===== src/rtl/lsu_issue_queue_param.sv =====
// lsu_issue_queue_param
//   Collapsing, age-ordered issue queue between dispatch and the LSU pipe.
//   Slot 0 always holds the oldest entry; valid entries are contiguous in
//   slots 0..count-1. Source readiness is tracked by snooping wakeup tag
//   broadcasts. The oldest eligible entry issues combinationally each cycle.
// Ports
//   clk, rst            clock, asynchronous active-low reset
//   flush               synchronous clear of all entries (overflow kept)
//   enq_*               two dispatch channels, channel 0 older than channel 1
//   enq_ready           space for a double enqueue (count <= DEPTH-2)
//   wake_valid/tag      WAKE_N wakeup broadcast ports
//   lsu_busy            blocks issue
//   issue_valid/payload/idx  selected entry, dequeued at the next edge
//   count               occupied entries
//   overflow            sticky: an enqueue was presented while not ready
module lsu_issue_queue_param #(
    parameter int unsigned DEPTH      = 8,
    parameter int unsigned PRF_W      = 6,
    parameter int unsigned PAYLOAD_W  = 64,
    parameter int unsigned WAKE_N     = 4,
    parameter int unsigned ORDER_MODE = 1,
    localparam int unsigned IDX_W     = $clog2(DEPTH),
    localparam int unsigned CNT_W     = $clog2(DEPTH + 1)
) (
    input  logic                      clk,
    input  logic                      rst,
    input  logic                      flush,
    input  logic [1:0]                enq_valid,
    input  logic [2*PAYLOAD_W-1:0]    enq_payload,
    input  logic [2*PRF_W-1:0]        enq_src0,
    input  logic [2*PRF_W-1:0]        enq_src1,
    input  logic [1:0]                enq_src0_rdy,
    input  logic [1:0]                enq_src1_rdy,
    input  logic [1:0]                enq_is_store,
    output logic                      enq_ready,
    input  logic [WAKE_N-1:0]         wake_valid,
    input  logic [WAKE_N*PRF_W-1:0]   wake_tag,
    input  logic                      lsu_busy,
    output logic                      issue_valid,
    output logic [PAYLOAD_W-1:0]      issue_payload,
    output logic [IDX_W-1:0]          issue_idx,
    output logic [CNT_W-1:0]          count,
    output logic                      overflow
);

    logic [DEPTH-1:0]     valid_q, store_q, rdy0_q, rdy1_q;
    logic [PRF_W-1:0]     src0_q    [DEPTH];
    logic [PRF_W-1:0]     src1_q    [DEPTH];
    logic [PAYLOAD_W-1:0] payload_q [DEPTH];
    logic [CNT_W-1:0]     count_q;
    logic                 overflow_q;

    logic [DEPTH-1:0]     n_valid, n_store, n_rdy0, n_rdy1;
    logic [PRF_W-1:0]     n_src0    [DEPTH];
    logic [PRF_W-1:0]     n_src1    [DEPTH];
    logic [PAYLOAD_W-1:0] n_payload [DEPTH];
    logic [CNT_W-1:0]     n_count;
    logic                 n_overflow;

    logic [DEPTH-1:0]     rdy0_w, rdy1_w;
    logic                 sel_found, older_store, order_ok;
    logic [IDX_W-1:0]     sel_idx;
    logic                 do_enq;
    logic [1:0]           acc;
    logic [CNT_W-1:0]     base;
    logic [CNT_W-1:0]     enq_slot [2];
    int unsigned          src;

    function automatic logic wake_hit(input logic [PRF_W-1:0]        tag,
                                      input logic [WAKE_N-1:0]       wv,
                                      input logic [WAKE_N*PRF_W-1:0] wt);
        logic hit;
        hit = 1'b0;
        for (int unsigned w = 0; w < WAKE_N; w++)
            hit = hit | (wv[w] & (wt[w*PRF_W +: PRF_W] == tag));
        return hit;
    endfunction

    // Readiness including this cycle's wakeups; only used for the next state,
    // so a woken entry becomes eligible one cycle after the broadcast.
    always_comb begin
        for (int unsigned i = 0; i < DEPTH; i++) begin
            rdy0_w[i] = rdy0_q[i] | wake_hit(src0_q[i], wake_valid, wake_tag);
            rdy1_w[i] = rdy1_q[i] | wake_hit(src1_q[i], wake_valid, wake_tag);
        end
    end

    // Oldest-first select. In mode 1 an entry is blocked only by a valid
    // store strictly older than it, so a store may still pass older loads.
    always_comb begin
        sel_found   = 1'b0;
        sel_idx     = '0;
        older_store = 1'b0;
        order_ok    = 1'b0;
        for (int unsigned i = 0; i < DEPTH; i++) begin
            order_ok = (ORDER_MODE == 0) ? (i == 0) : ~older_store;
            if (!sel_found && valid_q[i] && rdy0_q[i] && rdy1_q[i] && order_ok) begin
                sel_found = 1'b1;
                sel_idx   = IDX_W'(i);
            end
            older_store = older_store | (valid_q[i] & store_q[i]);
        end
        issue_valid   = sel_found & ~lsu_busy;
        issue_idx     = issue_valid ? sel_idx : '0;
        issue_payload = issue_valid ? payload_q[sel_idx] : '0;
    end

    assign enq_ready = (count_q <= CNT_W'(DEPTH - 2));
    assign count     = count_q;
    assign overflow  = overflow_q;

    // Next state: survivors collapse over the issued slot, then accepted
    // enqueues are packed directly behind them.
    always_comb begin
        do_enq      = enq_ready & ~flush;
        acc         = enq_valid & {2{do_enq}};
        base        = count_q - CNT_W'(issue_valid);
        enq_slot[0] = base;
        enq_slot[1] = base + CNT_W'(acc[0]);
        n_count     = base + CNT_W'(acc[0]) + CNT_W'(acc[1]);
        n_overflow  = overflow_q | ((|enq_valid) & ~enq_ready & ~flush);
        n_valid     = '0;
        n_store     = '0;
        n_rdy0      = '0;
        n_rdy1      = '0;
        src         = 0;
        for (int unsigned i = 0; i < DEPTH; i++) begin
            n_src0[i]    = '0;
            n_src1[i]    = '0;
            n_payload[i] = '0;
            src = (issue_valid && (i >= 32'(issue_idx))) ? i + 1 : i;
            if (src < 32'(count_q)) begin
                n_valid[i]   = 1'b1;
                n_store[i]   = store_q[IDX_W'(src)];
                n_rdy0[i]    = rdy0_w[IDX_W'(src)];
                n_rdy1[i]    = rdy1_w[IDX_W'(src)];
                n_src0[i]    = src0_q[IDX_W'(src)];
                n_src1[i]    = src1_q[IDX_W'(src)];
                n_payload[i] = payload_q[IDX_W'(src)];
            end
            for (int unsigned c = 0; c < 2; c++) begin
                if (acc[c] && (32'(enq_slot[c]) == i)) begin
                    n_valid[i]   = 1'b1;
                    n_store[i]   = enq_is_store[c];
                    n_src0[i]    = enq_src0[c*PRF_W +: PRF_W];
                    n_src1[i]    = enq_src1[c*PRF_W +: PRF_W];
                    n_rdy0[i]    = enq_src0_rdy[c] |
                                   wake_hit(enq_src0[c*PRF_W +: PRF_W], wake_valid, wake_tag);
                    n_rdy1[i]    = enq_src1_rdy[c] |
                                   wake_hit(enq_src1[c*PRF_W +: PRF_W], wake_valid, wake_tag);
                    n_payload[i] = enq_payload[c*PAYLOAD_W +: PAYLOAD_W];
                end
            end
        end
        if (flush) begin
            n_valid = '0;
            n_count = '0;
        end
    end

    always_ff @(posedge clk or negedge rst) begin
        if (!rst) begin
            valid_q    <= '0;
            store_q    <= '0;
            rdy0_q     <= '0;
            rdy1_q     <= '0;
            count_q    <= '0;
            overflow_q <= 1'b0;
            for (int unsigned i = 0; i < DEPTH; i++) begin
                src0_q[i]    <= '0;
                src1_q[i]    <= '0;
                payload_q[i] <= '0;
            end
        end else begin
            valid_q    <= n_valid;
            store_q    <= n_store;
            rdy0_q     <= n_rdy0;
            rdy1_q     <= n_rdy1;
            count_q    <= n_count;
            overflow_q <= n_overflow;
            src0_q     <= n_src0;
            src1_q     <= n_src1;
            payload_q  <= n_payload;
        end
    end

endmodule

===== config.mk =====
export PLATFORM = ihp-sg13g2
export DESIGN_NAME = lsu_issue_queue_param
export DESIGN_NICKNAME = d
export VERILOG_FILES = /design/src/rtl/lsu_issue_queue_param.sv
export SDC_FILE = /design/constraint.sdc
export NUM_CORES = 2
export LEC_CHECK = 0
export ABC_AREA = 1
export BUFFER_PORTS_ARGS = -buffer_cell sg13g2_buf_1
export CAP_MARGIN = 25
export CORE_ASPECT_RATIO = 1.75
export CORE_MARGIN = 17
export CORE_UTILIZATION = 56
export DETAILED_ROUTE_END_ITERATION = 8
export PLACE_DENSITY = 0.72
export SLEW_MARGIN = 5
export SYNTH_ARGS = -nofsm -noshare
export SYNTH_HDL_FRONTEND = slang
export SYNTH_SLANG_ARGS = --single-unit

===== constraint.sdc =====
create_clock -name clk -period 4 [get_ports clk]
set_input_delay 0.4 -clock clk [delete_from_list [all_inputs] [get_ports clk]]
set_output_delay 0.4 -clock clk [all_outputs]
set_load 0.05 [all_outputs]

===== ihp-sg13g2_excerpts/config.mk =====
# Excerpt of ihp-sg13g2/config.mk
# The design's config.mk overrides what is set with ?=.
export DONT_USE_CELLS += \
sg13g2_lgcp_1 \
sg13g2_sighold \
sg13g2_slgcp_1 \
sg13g2_dfrbp_2
export IO_PLACER_V ?= Metal2
export IO_PLACER_H ?= Metal3
export CORE_MARGIN ?= 17.5
export PLACE_DENSITY ?= 0.65
export MIN_ROUTING_LAYER    ?= Metal2
export MAX_ROUTING_LAYER    ?= Metal5

===== ihp-sg13g2_excerpts/tech.lef =====
# Excerpt of ihp-sg13g2/lef/sg13g2_tech.lef
LAYER Metal1
  TYPE ROUTING ;
  DIRECTION HORIZONTAL ;
  PITCH 0.42 ;
  WIDTH 0.16 ;
END Metal1
LAYER Metal2
  TYPE ROUTING ;
  DIRECTION VERTICAL ;
  PITCH 0.48 ;
  WIDTH 0.20 ;
END Metal2
LAYER Metal3
  TYPE ROUTING ;
  DIRECTION HORIZONTAL ;
  PITCH 0.42 ;
  WIDTH 0.20 ;
END Metal3
LAYER Metal4
  TYPE ROUTING ;
  DIRECTION VERTICAL ;
  PITCH 0.48 ;
  WIDTH 0.20 ;
END Metal4
LAYER Metal5
  TYPE ROUTING ;
  DIRECTION HORIZONTAL ;
  PITCH 0.42 ;
  WIDTH 0.20 ;
END Metal5
# Excerpt of ihp-sg13g2/lef/sg13g2_stdcell.lef
SITE CoreSite
  CLASS CORE ;
  SIZE 0.48 BY 3.78 ;
END CoreSite

===== ihp-sg13g2_excerpts/setRC.tcl =====
# Excerpt of ihp-sg13g2/setRC.tcl
# Resistance in kohm and capacitance in pF, per um of wire. Final timing uses extracted values instead.
set_layer_rc -layer Metal2 -resistance 2.53519E-03 -capacitance 1.69121E-04
set_layer_rc -layer Metal3 -resistance 1.54329E-03 -capacitance 1.82832E-04
set_layer_rc -layer Metal4 -resistance 6.31424E-04 -capacitance 1.66454E-04
set_layer_rc -layer Metal5 -resistance 6.84051E-04 -capacitance 8.57431E-05
set_wire_rc -signal -resistance 2.07259E-03 -capacitance 1.73072E-04
set_wire_rc -clock -resistance 2.48603E-03 -capacitance 1.44812E-04

===== ihp-sg13g2_excerpts/cells.lib =====
/* Parts of the Liberty data used for synthesis and timing (excerpt, values as in the source). It
   holds, for a selection of cell families, the type with the most total area after synthesis. Some
   cells of the worst setup path after synthesis are included. Delay tables are given for some arcs
   of that path. Other cells, attributes and tables are omitted. */
/* ihp-sg13g2/lib/sg13g2_stdcell_typ_1p20V_25C.lib */
library (sg13g2_stdcell_typ_1p20V_25C) {
  delay_model : table_lookup;
  capacitive_load_unit (1,pf);
  leakage_power_unit : "1pW";
  time_unit : "1ns";
  voltage_unit : "1V";
  input_threshold_pct_fall : 50;
  input_threshold_pct_rise : 50;
  nom_temperature : 25;
  nom_voltage : 1.2;
  output_threshold_pct_fall : 50;
  output_threshold_pct_rise : 50;
  slew_lower_threshold_pct_fall : 20;
  slew_lower_threshold_pct_rise : 20;
  slew_upper_threshold_pct_fall : 80;
  slew_upper_threshold_pct_rise : 80;
  operating_conditions (sg13g2_stdcell_typ_1p20V_25C) {
    process : 1;
    temperature : 25;
    voltage : 1.2;
  }
  lu_table_template (TIMING_DELAY_7x7ds1) {
    variable_1 : input_net_transition;
    variable_2 : total_output_net_capacitance;
  }
  cell (sg13g2_a21oi_1) {
    area : 9.072;
    cell_leakage_power : 114.477;
    pin (Y) {
      direction : "output";
      function : "!((A1*A2)+B1)";
      max_capacitance : 0.3;
    }
    pin (A1) {
      direction : "input";
      capacitance : 0.00301392;
    }
    pin (A2) {
      direction : "input";
      capacitance : 0.00304949;
    }
    pin (B1) {
      direction : "input";
      capacitance : 0.00287829;
    }
  }
  cell (sg13g2_buf_1) {
    area : 7.2576;
    cell_leakage_power : 110.317;
    pin (X) {
      direction : "output";
      function : "A";
      max_capacitance : 0.3;
    }
    pin (A) {
      direction : "input";
      capacitance : 0.00226339;
    }
  }
  cell (sg13g2_dfrbpq_1) {
    area : 48.9888;
    cell_leakage_power : 510.516;
    pin (Q) {
      direction : "output";
      function : "IQ";
      max_capacitance : 0.3;
      timing () {
        related_pin : "CLK";
        timing_sense : non_unate;
        timing_type : rising_edge;
        cell_rise (TIMING_DELAY_7x7ds1) {
          index_1 ("0.0186, 0.0966, 0.174, 0.3294, 0.6408, 1.263, 2.5074");
          index_2 ("0.001, 0.0234, 0.039, 0.0648, 0.108, 0.18, 0.3");
          values ( \
            "0.156312, 0.221556, 0.264872, 0.336742, 0.456284, 0.655461, 0.98727", \
            "0.193883, 0.259702, 0.303134, 0.374646, 0.494267, 0.693571, 1.02603", \
            "0.219552, 0.28525, 0.328671, 0.400172, 0.519756, 0.718981, 1.05283", \
            "0.258003, 0.323679, 0.367198, 0.438686, 0.558207, 0.75734, 1.0894", \
            "0.313349, 0.378983, 0.422406, 0.494019, 0.613563, 0.812697, 1.14462", \
            "0.389671, 0.455303, 0.498808, 0.570266, 0.689911, 0.889149, 1.22102", \
            "0.492522, 0.55849, 0.601935, 0.673454, 0.793027, 0.992345, 1.32417" \
          );
        }
      }
    }
    pin (CLK) {
      direction : "input";
      capacitance : 0.00276968;
    }
    pin (D) {
      direction : "input";
      capacitance : 0.00141962;
    }
    pin (RESET_B) {
      direction : "input";
      capacitance : 0.00508666;
    }
    ff (IQ,IQN) {
      clear : "RESET_B'";
      clocked_on : "CLK";
      next_state : "D";
    }
  }
  cell (sg13g2_nand2_1) {
    area : 7.2576;
    cell_leakage_power : 81.2456;
    pin (Y) {
      direction : "output";
      function : "!(A*B)";
      max_capacitance : 0.3;
    }
    pin (A) {
      direction : "input";
      capacitance : 0.00288593;
    }
    pin (B) {
      direction : "input";
      capacitance : 0.00297812;
    }
  }
  cell (sg13g2_nand2_2) {
    area : 10.8864;
    pin (Y) {
      direction : "output";
      function : "!(A*B)";
      max_capacitance : 0.6;
      timing () {
        related_pin : "B";
        timing_sense : negative_unate;
        timing_type : combinational;
        cell_fall (TIMING_DELAY_7x7ds1) {
          index_1 ("0.0186, 0.0966, 0.174, 0.3294, 0.6408, 1.263, 2.5074");
          index_2 ("0.001, 0.0468, 0.078, 0.1296, 0.216, 0.36, 0.6");
          values ( \
            "0.0335398, 0.133185, 0.199677, 0.309473, 0.493418, 0.799786, 1.31017", \
            "0.0573555, 0.170153, 0.237361, 0.347459, 0.53152, 0.838136, 1.34871", \
            "0.0707263, 0.201703, 0.271956, 0.383336, 0.567648, 0.874229, 1.38559", \
            "0.0874377, 0.253501, 0.332187, 0.450887, 0.638709, 0.946017, 1.45676", \
            "0.109149, 0.33448, 0.431088, 0.567201, 0.771483, 1.08904, 1.60204", \
            "0.141235, 0.454795, 0.580609, 0.752435, 0.993675, 1.34648, 1.8855", \
            "0.190172, 0.620193, 0.797667, 1.02807, 1.33693, 1.76615, 2.37824" \
          );
        }
      }
    }
    pin (A) {
      direction : "input";
      capacitance : 0.00559162;
    }
    pin (B) {
      direction : "input";
      capacitance : 0.00571313;
    }
  }
  cell (sg13g2_o21ai_1) {
    area : 9.072;
    pin (Y) {
      direction : "output";
      function : "!((A1+A2)*B1)";
      max_capacitance : 0.3;
      timing () {
        related_pin : "A2";
        timing_sense : negative_unate;
        timing_type : combinational;
        cell_fall (TIMING_DELAY_7x7ds1) {
          index_1 ("0.0186, 0.0966, 0.174, 0.3294, 0.6408, 1.263, 2.5074");
          index_2 ("0.001, 0.0234, 0.039, 0.0648, 0.108, 0.18, 0.3");
          values ( \
            "0.0393224, 0.133673, 0.19786, 0.304057, 0.481726, 0.777599, 1.27088", \
            "0.0625656, 0.168741, 0.233757, 0.340186, 0.518086, 0.81456, 1.30742", \
            "0.0752713, 0.197652, 0.26575, 0.373535, 0.551716, 0.848064, 1.34173", \
            "0.0903018, 0.244209, 0.320506, 0.435625, 0.617644, 0.914489, 1.40805", \
            "0.105905, 0.314431, 0.408094, 0.540585, 0.739224, 1.04678, 1.54334", \
            "0.119384, 0.412472, 0.536391, 0.703169, 0.938571, 1.28172, 1.80436", \
            "0.127418, 0.532428, 0.707497, 0.935265, 1.23622, 1.65535, 2.25106" \
          );
        }
      }
    }
    pin (A1) {
      direction : "input";
      capacitance : 0.00337155;
    }
    pin (A2) {
      direction : "input";
      capacitance : 0.0033406;
    }
    pin (B1) {
      direction : "input";
      capacitance : 0.00320963;
    }
  }
}

# [Use of the excerpt's cells after synthesis]
[synth_cell_usage] lib_cell="dfrbpq_1" count=645 total_area_um2=31597.8
[synth_cell_usage] lib_cell="nand2_1" count=1936 total_area_um2=14050.7
[synth_cell_usage] lib_cell="a21oi_1" count=664 total_area_um2=6023.8
[synth_cell_usage] lib_cell="buf_1" count=669 total_area_um2=4855.3
[synth_cell_usage] lib_cell="o21ai_1" count=335 total_area_um2=3039.1
[synth_cell_usage] lib_cell="nand2_2" count=18 total_area_um2=196.0
[synth_cell_usage] lib_cell="other types (27)" count=3441 total_area_um2=32915.4
[synth_cell_usage] lib_cell="all cells" count=7708 total_area_um2=92678.1

# [Cell delays on the worst setup path before layout]
# No wires, ideal clock.
[synth_launch] kind="reg-to-output" launch_clk_at_ns=0.0000
[synth_path_arcs] lib_cell="dfrbpq_1" arc="CLK to Q" edges="rise to rise" in_slew_ns=0.0000 fanout=3 output_load_pF=0.0119 cell_delay_ns=0.1790 out_arrival_ns=0.1790
[synth_path_arcs] lib_cell="nand2_2" arc="A to Y" edges="rise to fall" in_slew_ns=0.0589 fanout=3 output_load_pF=0.0112 cell_delay_ns=0.0635 out_arrival_ns=0.2425
[synth_path_arcs] lib_cell="nand2b_1" arc="B to Y" edges="fall to rise" in_slew_ns=0.0520 fanout=2 output_load_pF=0.0062 cell_delay_ns=0.0541 out_arrival_ns=0.2966
[synth_path_arcs] lib_cell="inv_1" arc="A to Y" edges="rise to fall" in_slew_ns=0.0458 fanout=1 output_load_pF=0.0028 cell_delay_ns=0.0318 out_arrival_ns=0.3284
[synth_path_arcs] lib_cell="nor2_1" arc="B to Y" edges="fall to rise" in_slew_ns=0.0208 fanout=3 output_load_pF=0.0120 cell_delay_ns=0.1016 out_arrival_ns=0.4300
[synth_path_arcs] lib_cell="nand2_2" arc="B to Y" edges="rise to fall" in_slew_ns=0.1162 fanout=3 output_load_pF=0.0114 cell_delay_ns=0.0874 out_arrival_ns=0.5174
[synth_path_arcs] lib_cell="nor2b_1" arc="A to Y" edges="fall to rise" in_slew_ns=0.0615 fanout=1 output_load_pF=0.0031 cell_delay_ns=0.0610 out_arrival_ns=0.5784
[synth_path_arcs] lib_cell="a21oi_1" arc="A2 to Y" edges="rise to fall" in_slew_ns=0.0529 fanout=1 output_load_pF=0.0026 cell_delay_ns=0.0633 out_arrival_ns=0.6417
[synth_path_arcs] lib_cell="buf_2" arc="A to X" edges="fall to fall" in_slew_ns=0.0449 fanout=5 output_load_pF=0.0138 cell_delay_ns=0.0906 out_arrival_ns=0.7323
[synth_path_arcs] lib_cell="inv_1" arc="A to Y" edges="fall to rise" in_slew_ns=0.0350 fanout=5 output_load_pF=0.0127 cell_delay_ns=0.0608 out_arrival_ns=0.7930
[synth_path_arcs] lib_cell="buf_1" arc="A to X" edges="rise to rise" in_slew_ns=0.0614 fanout=8 output_load_pF=0.0190 cell_delay_ns=0.1211 out_arrival_ns=0.9141
[synth_path_arcs] lib_cell="buf_1" arc="A to X" edges="rise to rise" in_slew_ns=0.0869 fanout=10 output_load_pF=0.0340 cell_delay_ns=0.1748 out_arrival_ns=1.0889
[synth_path_arcs] lib_cell="buf_1" arc="A to X" edges="rise to rise" in_slew_ns=0.1468 fanout=10 output_load_pF=0.0331 cell_delay_ns=0.1904 out_arrival_ns=1.2792
[synth_path_arcs] lib_cell="o21ai_1" arc="A2 to Y" edges="rise to fall" in_slew_ns=0.1434 fanout=1 output_load_pF=0.0032 cell_delay_ns=0.0814 out_arrival_ns=1.3606
[synth_path_arcs] lib_cell="o21ai_1" arc="A2 to Y" edges="fall to rise" in_slew_ns=0.0523 fanout=1 output_load_pF=0.0500 cell_delay_ns=0.4149 out_arrival_ns=1.7756
[synth_capture] arrival_time_ns=1.7756 t_required_ns=3.6000 path_slack_ns=1.8244

==> metrics.md <==
| Metric | Value |
|---|---|
| Clock transition at path regs | `roughly 0.030 ns` |
| Buffers added on ports | `265` |
| Skew final | `around 0.024 ns` |
| Setup violations, final | `0` |
| CP bufs+invs | `7` |
| Share of layout cells above drive strength 1 | `2.55%` |
| CP cell instances | `and3_1, a22oi_1, nand2_2, nor2b_1, a21oi_1, buf_1, inv_1, buf_1, buf_1, buf_1, buf_1, a21oi_1, o21ai_1, a21oi_1, nand2b_1, buf_1` |
| DR vias/cell | `7.56` |
| Crit. End Element | `primary output` |
| MaxCap Viol Count | `0` |
| Final Util | `60.5%` |
| Power Dens Cells | `around 180 nW/um^2` |
| Number of synthesis warnings | `1` |
| Hold Fails Final Rpt | `0` |
| Routed Antenna Nets | `0` |
| Routability Congestion | `0.656` |
| Fmax | `0.271 GHz` |
| Post-DP HPWL | `~250000 microns` |
| Grt total ovfl | `0` |
| Switching Share | `21.7%` |
| Syn avg cell area | `12.0 sq um` |
| Slowest CP cell | `inv_1` |
| Unrepaired setup endpoints after global routing | `no` |
| Critical path arrival | `3.28 ns` |
| Initial antenna violation count | `0` |
| Max clock buf depth | `3` |
| Synth Cell Area | `a little over 90000 sq um` |
| Sequential fraction of the synthesis area | `34.1%` |
| First-pass GRT wire length | `456000 microns` |
| Taps Inserted | `0` |
| Slew HR | `62.1%` |
| Required @ worst endpoint | `3.60 ns` |
| Largest net degree at the start of global routing | `17` |
| Seq. cell area | `31600 sq um` |
| Diode count | `0` |
| Net Sw Power | `about 3800 uW` |
| Leak pwr | `4.43 uW` |
| Multi-input gate area | `49900 sq um` |
| Syn_nets | `7900` |
| DR vias | `61983` |
| Drt first pass iters | `5` |
| All-Layer GR Usage | `20.5%` |
| Final min period | `about 3.7 ns` |
| Post-CTS Setup Inserts | `0` |
| Initial Util | `about 57%` |
| Initial drt markers | `7629` |
| Clock tree root buffer cell | `buf_16` |
| Number of H-tree levels | `4` |
| Worst hold stages | `2` |
| Crit share post-route | `between 90% and 100%` |
| Placeable Area | `164000 sq um` |
| Chip Height | `572 microns` |
| Clk sinks | `645` |
| Worst-Skew Late Latency | `roughly 0.37 ns` |
| Max-fanout violation count | `1` |
| # rows | `141` |
| Slew @ Worst Pin | `about 0.95 ns` |
| Top cell family by delay on the critical path | `buffers and inverters` |
| Seq pwr share | `a little over half` |
| Die width | `342 microns` |
| Status | `finished, violations left` |
| Hold Path Class | `in -> reg` |
| Max Fanout on Critical Path | `8` |
| Boundary Pins | `266` |
| DRC Markers | `0` |
| Crit start category | `register` |
| Slew Viols, Final | `0` |
| DIE AREA | `195000 sq um` |
| Failing checks | `fanout limit` |
| Internal | `around 14000 uW` |
| Vias in the first global route | `55261` |
| Crit path kind | `reg -> out` |
| Post-Synthesis Cells | `7708` |
| Synthesis-to-layout area growth | `6.94%` |
| Drt wl/cell | `between 30 and 40 microns` |
| Worst path max stage delay | `0.31 ns` |
| VDD IR max | `approximately 0.0096 V` |
| FF+latch count, synth | `645` |
| Clock power frac | `35.8%` |
| Count of different cell masters after synthesis | `33` |
| Cts bufs inserted | `98` |
| FF-to-FF path depth | `16` |
| Most used cell, CP | `buf_1` |
| Setup tns final | `0 ns` |
| WP depth | `16` |
| CTS tree | `built` |
| Filler instances | `9386` |
| Gate power share | `10.9%` |
| Routed WL | `319000 microns` |
| Nets@finish | `around 8400` |
| Reg2Reg Setup Slack | `0.44 ns` |
-- cells by family (layout without fill, tap and decap cells) --
| logic type | after synthesis | after routing | share of synthesized area, % |
|---|---|---|---|
| flops | 645 | 645 | 34.1 |
| simple gates | 3991 | 3991 | 35.5 |
| xor+xnor | 148 | 148 | 2.32 |
| compound gates | 1518 | 1518 | 16.0 |
| buf+inv | 1406 | 1899 | 12.0 |
-- flip-flops by register name, summed over array words and instances, names as in the netlist --
name and cells:
payload_q 512, rdy0_q 8, store_q 8, src1_q 48
overflow 1, count 4, valid_q 8, src0_q 48
rdy1_q 8
-- worst paths after layout --
path	startpoint	endpoint
max in group asynchronous	rst	payload_q[38]
min in group asynchronous	rst	payload_q[340]
worst max register to register	rdy0_q[2]	payload_q[101]
worst min-delay path	flush	count[2]
worst min register to register	payload_q[42]	payload_q[42]
worst max-delay path	rdy0_q[2]	issue_payload[39]
-- power groups by stage --
stage	registers, uW	clock network [uW]	logic [uW]
after detailed placement	9470	0	1840
after global routing	9420	6490	2060
after CTS	9400	6250	1850
after floorplan	9330	0	1220
after global placement	9470	0	1820
final	9410	6300	1920
-- per-stage QoR --
stage	instance area, sq um	worst slack, ns	instances	total power (uW)	hold WS, ns
floorplan	92700	1.82	7708	10600	0.271
global placement	94000	0.617	8087	11300	0.283
detailed placement	94000	0.607	8087	11300	0.286
CTS	99100	0.161	8201	17500	0.164
global route	99100	0.00152	8201	18000	0.140
finish	99100	0.316	8201	17600	0.250
-- per-layer routing --
| layer | up-vias | routed length, microns | global-route usage, % | part of all wire, % |
|---|---|---|---|---|
| Metal4 | 393 | 57800 | 6.01 | 18 |
| Metal2 | 28335 | 130000 | 48.8 | 41 |
| Metal3 | 5870 | 129000 | 29.7 | 40 |
| Metal5 | - | 2630 | 0.0906 | 0.82 |
| Metal1 | 27385 | - | - | - |
-- synth_stat cells --
| master | number | area share, % |
|---|---|---|
| a21o_1 | 10 | 0.14 |
| a21oi_1 | 664 | 6.5 |
| a21oi_2 | 1 | 0.016 |
| a221oi_1 | 38 | 0.60 |
| a22oi_1 | 470 | 5.5 |
| and2_1 | 10 | 0.098 |
| and3_1 | 10 | 0.14 |
| and4_1 | 4 | 0.063 |
| buf_1 | 669 | 5.2 |
| buf_2 | 168 | 1.6 |
| buf_4 | 82 | 1.3 |
| buf_8 | 51 | 1.3 |
| dfrbpq_1 | 645 | 34 |
| inv_1 | 432 | 2.5 |
| inv_2 | 4 | 0.031 |
| nand2_1 | 1936 | 15 |
| nand2_2 | 18 | 0.21 |
| nand2b_1 | 178 | 1.7 |
| nand3_1 | 620 | 6.1 |
| nand3b_1 | 10 | 0.14 |
| nand4_1 | 471 | 5.5 |
| nor2_1 | 498 | 3.9 |
| nor2_2 | 3 | 0.035 |
| nor2b_1 | 145 | 1.4 |
| nor2b_2 | 3 | 0.041 |
| nor3_1 | 34 | 0.33 |
| nor3_2 | 1 | 0.018 |
| nor4_1 | 39 | 0.46 |
| o21ai_1 | 335 | 3.3 |
| or3_1 | 1 | 0.014 |
| or4_1 | 10 | 0.16 |
| xnor2_1 | 73 | 1.1 |
| xor2_1 | 75 | 1.2 |
-- worst reg2reg max path, stage delays in order (launching register included) --
cell,delay (ns)
dfrbpq_1,0.29
and3_1,0.19
a22oi_1,0.12
nand2_2,0.07
nor2b_1,0.04
a21oi_1,0.21
buf_1,0.26
inv_1,0.30
o21ai_1,0.44
nand2b_1,0.27
buf_1,0.29
buf_1,0.27
buf_1,0.21
buf_1,0.21
o21ai_1,0.09
a21oi_1,0.10
a21oi_1,0.07
-- final cells by class --
type	count	share of cell area (%)
Sequential cell	645	31.9
Multi-Input combinational cell	5657	50.4
Clock buffer	114	5.19
Timing Repair Buffer	1349	10.1
Inverter	436	2.40
-- layout by cell type, fill, tap and decap left out, types with 145 or more instances in the layout --
master       n
buf_1     1284
nand2_1   1936
dfrbpq_1   645
nand4_1    471
inv_1      432
o21ai_1    335
nor2_1     498
nor2b_1    145
a22oi_1    470
nand3_1    620
a21oi_1    664
nand2b_1   178
-- what timing repair did --
action / 4_1_cts / 5_1_grt
hold buffers: 0 / 0
resized for setup: 0 / 2
endpoints found under the setup margin: 0 / 3
hold endpoints to repair: 0 / 0
Note: power is estimated with default switching activity, not from simulation.
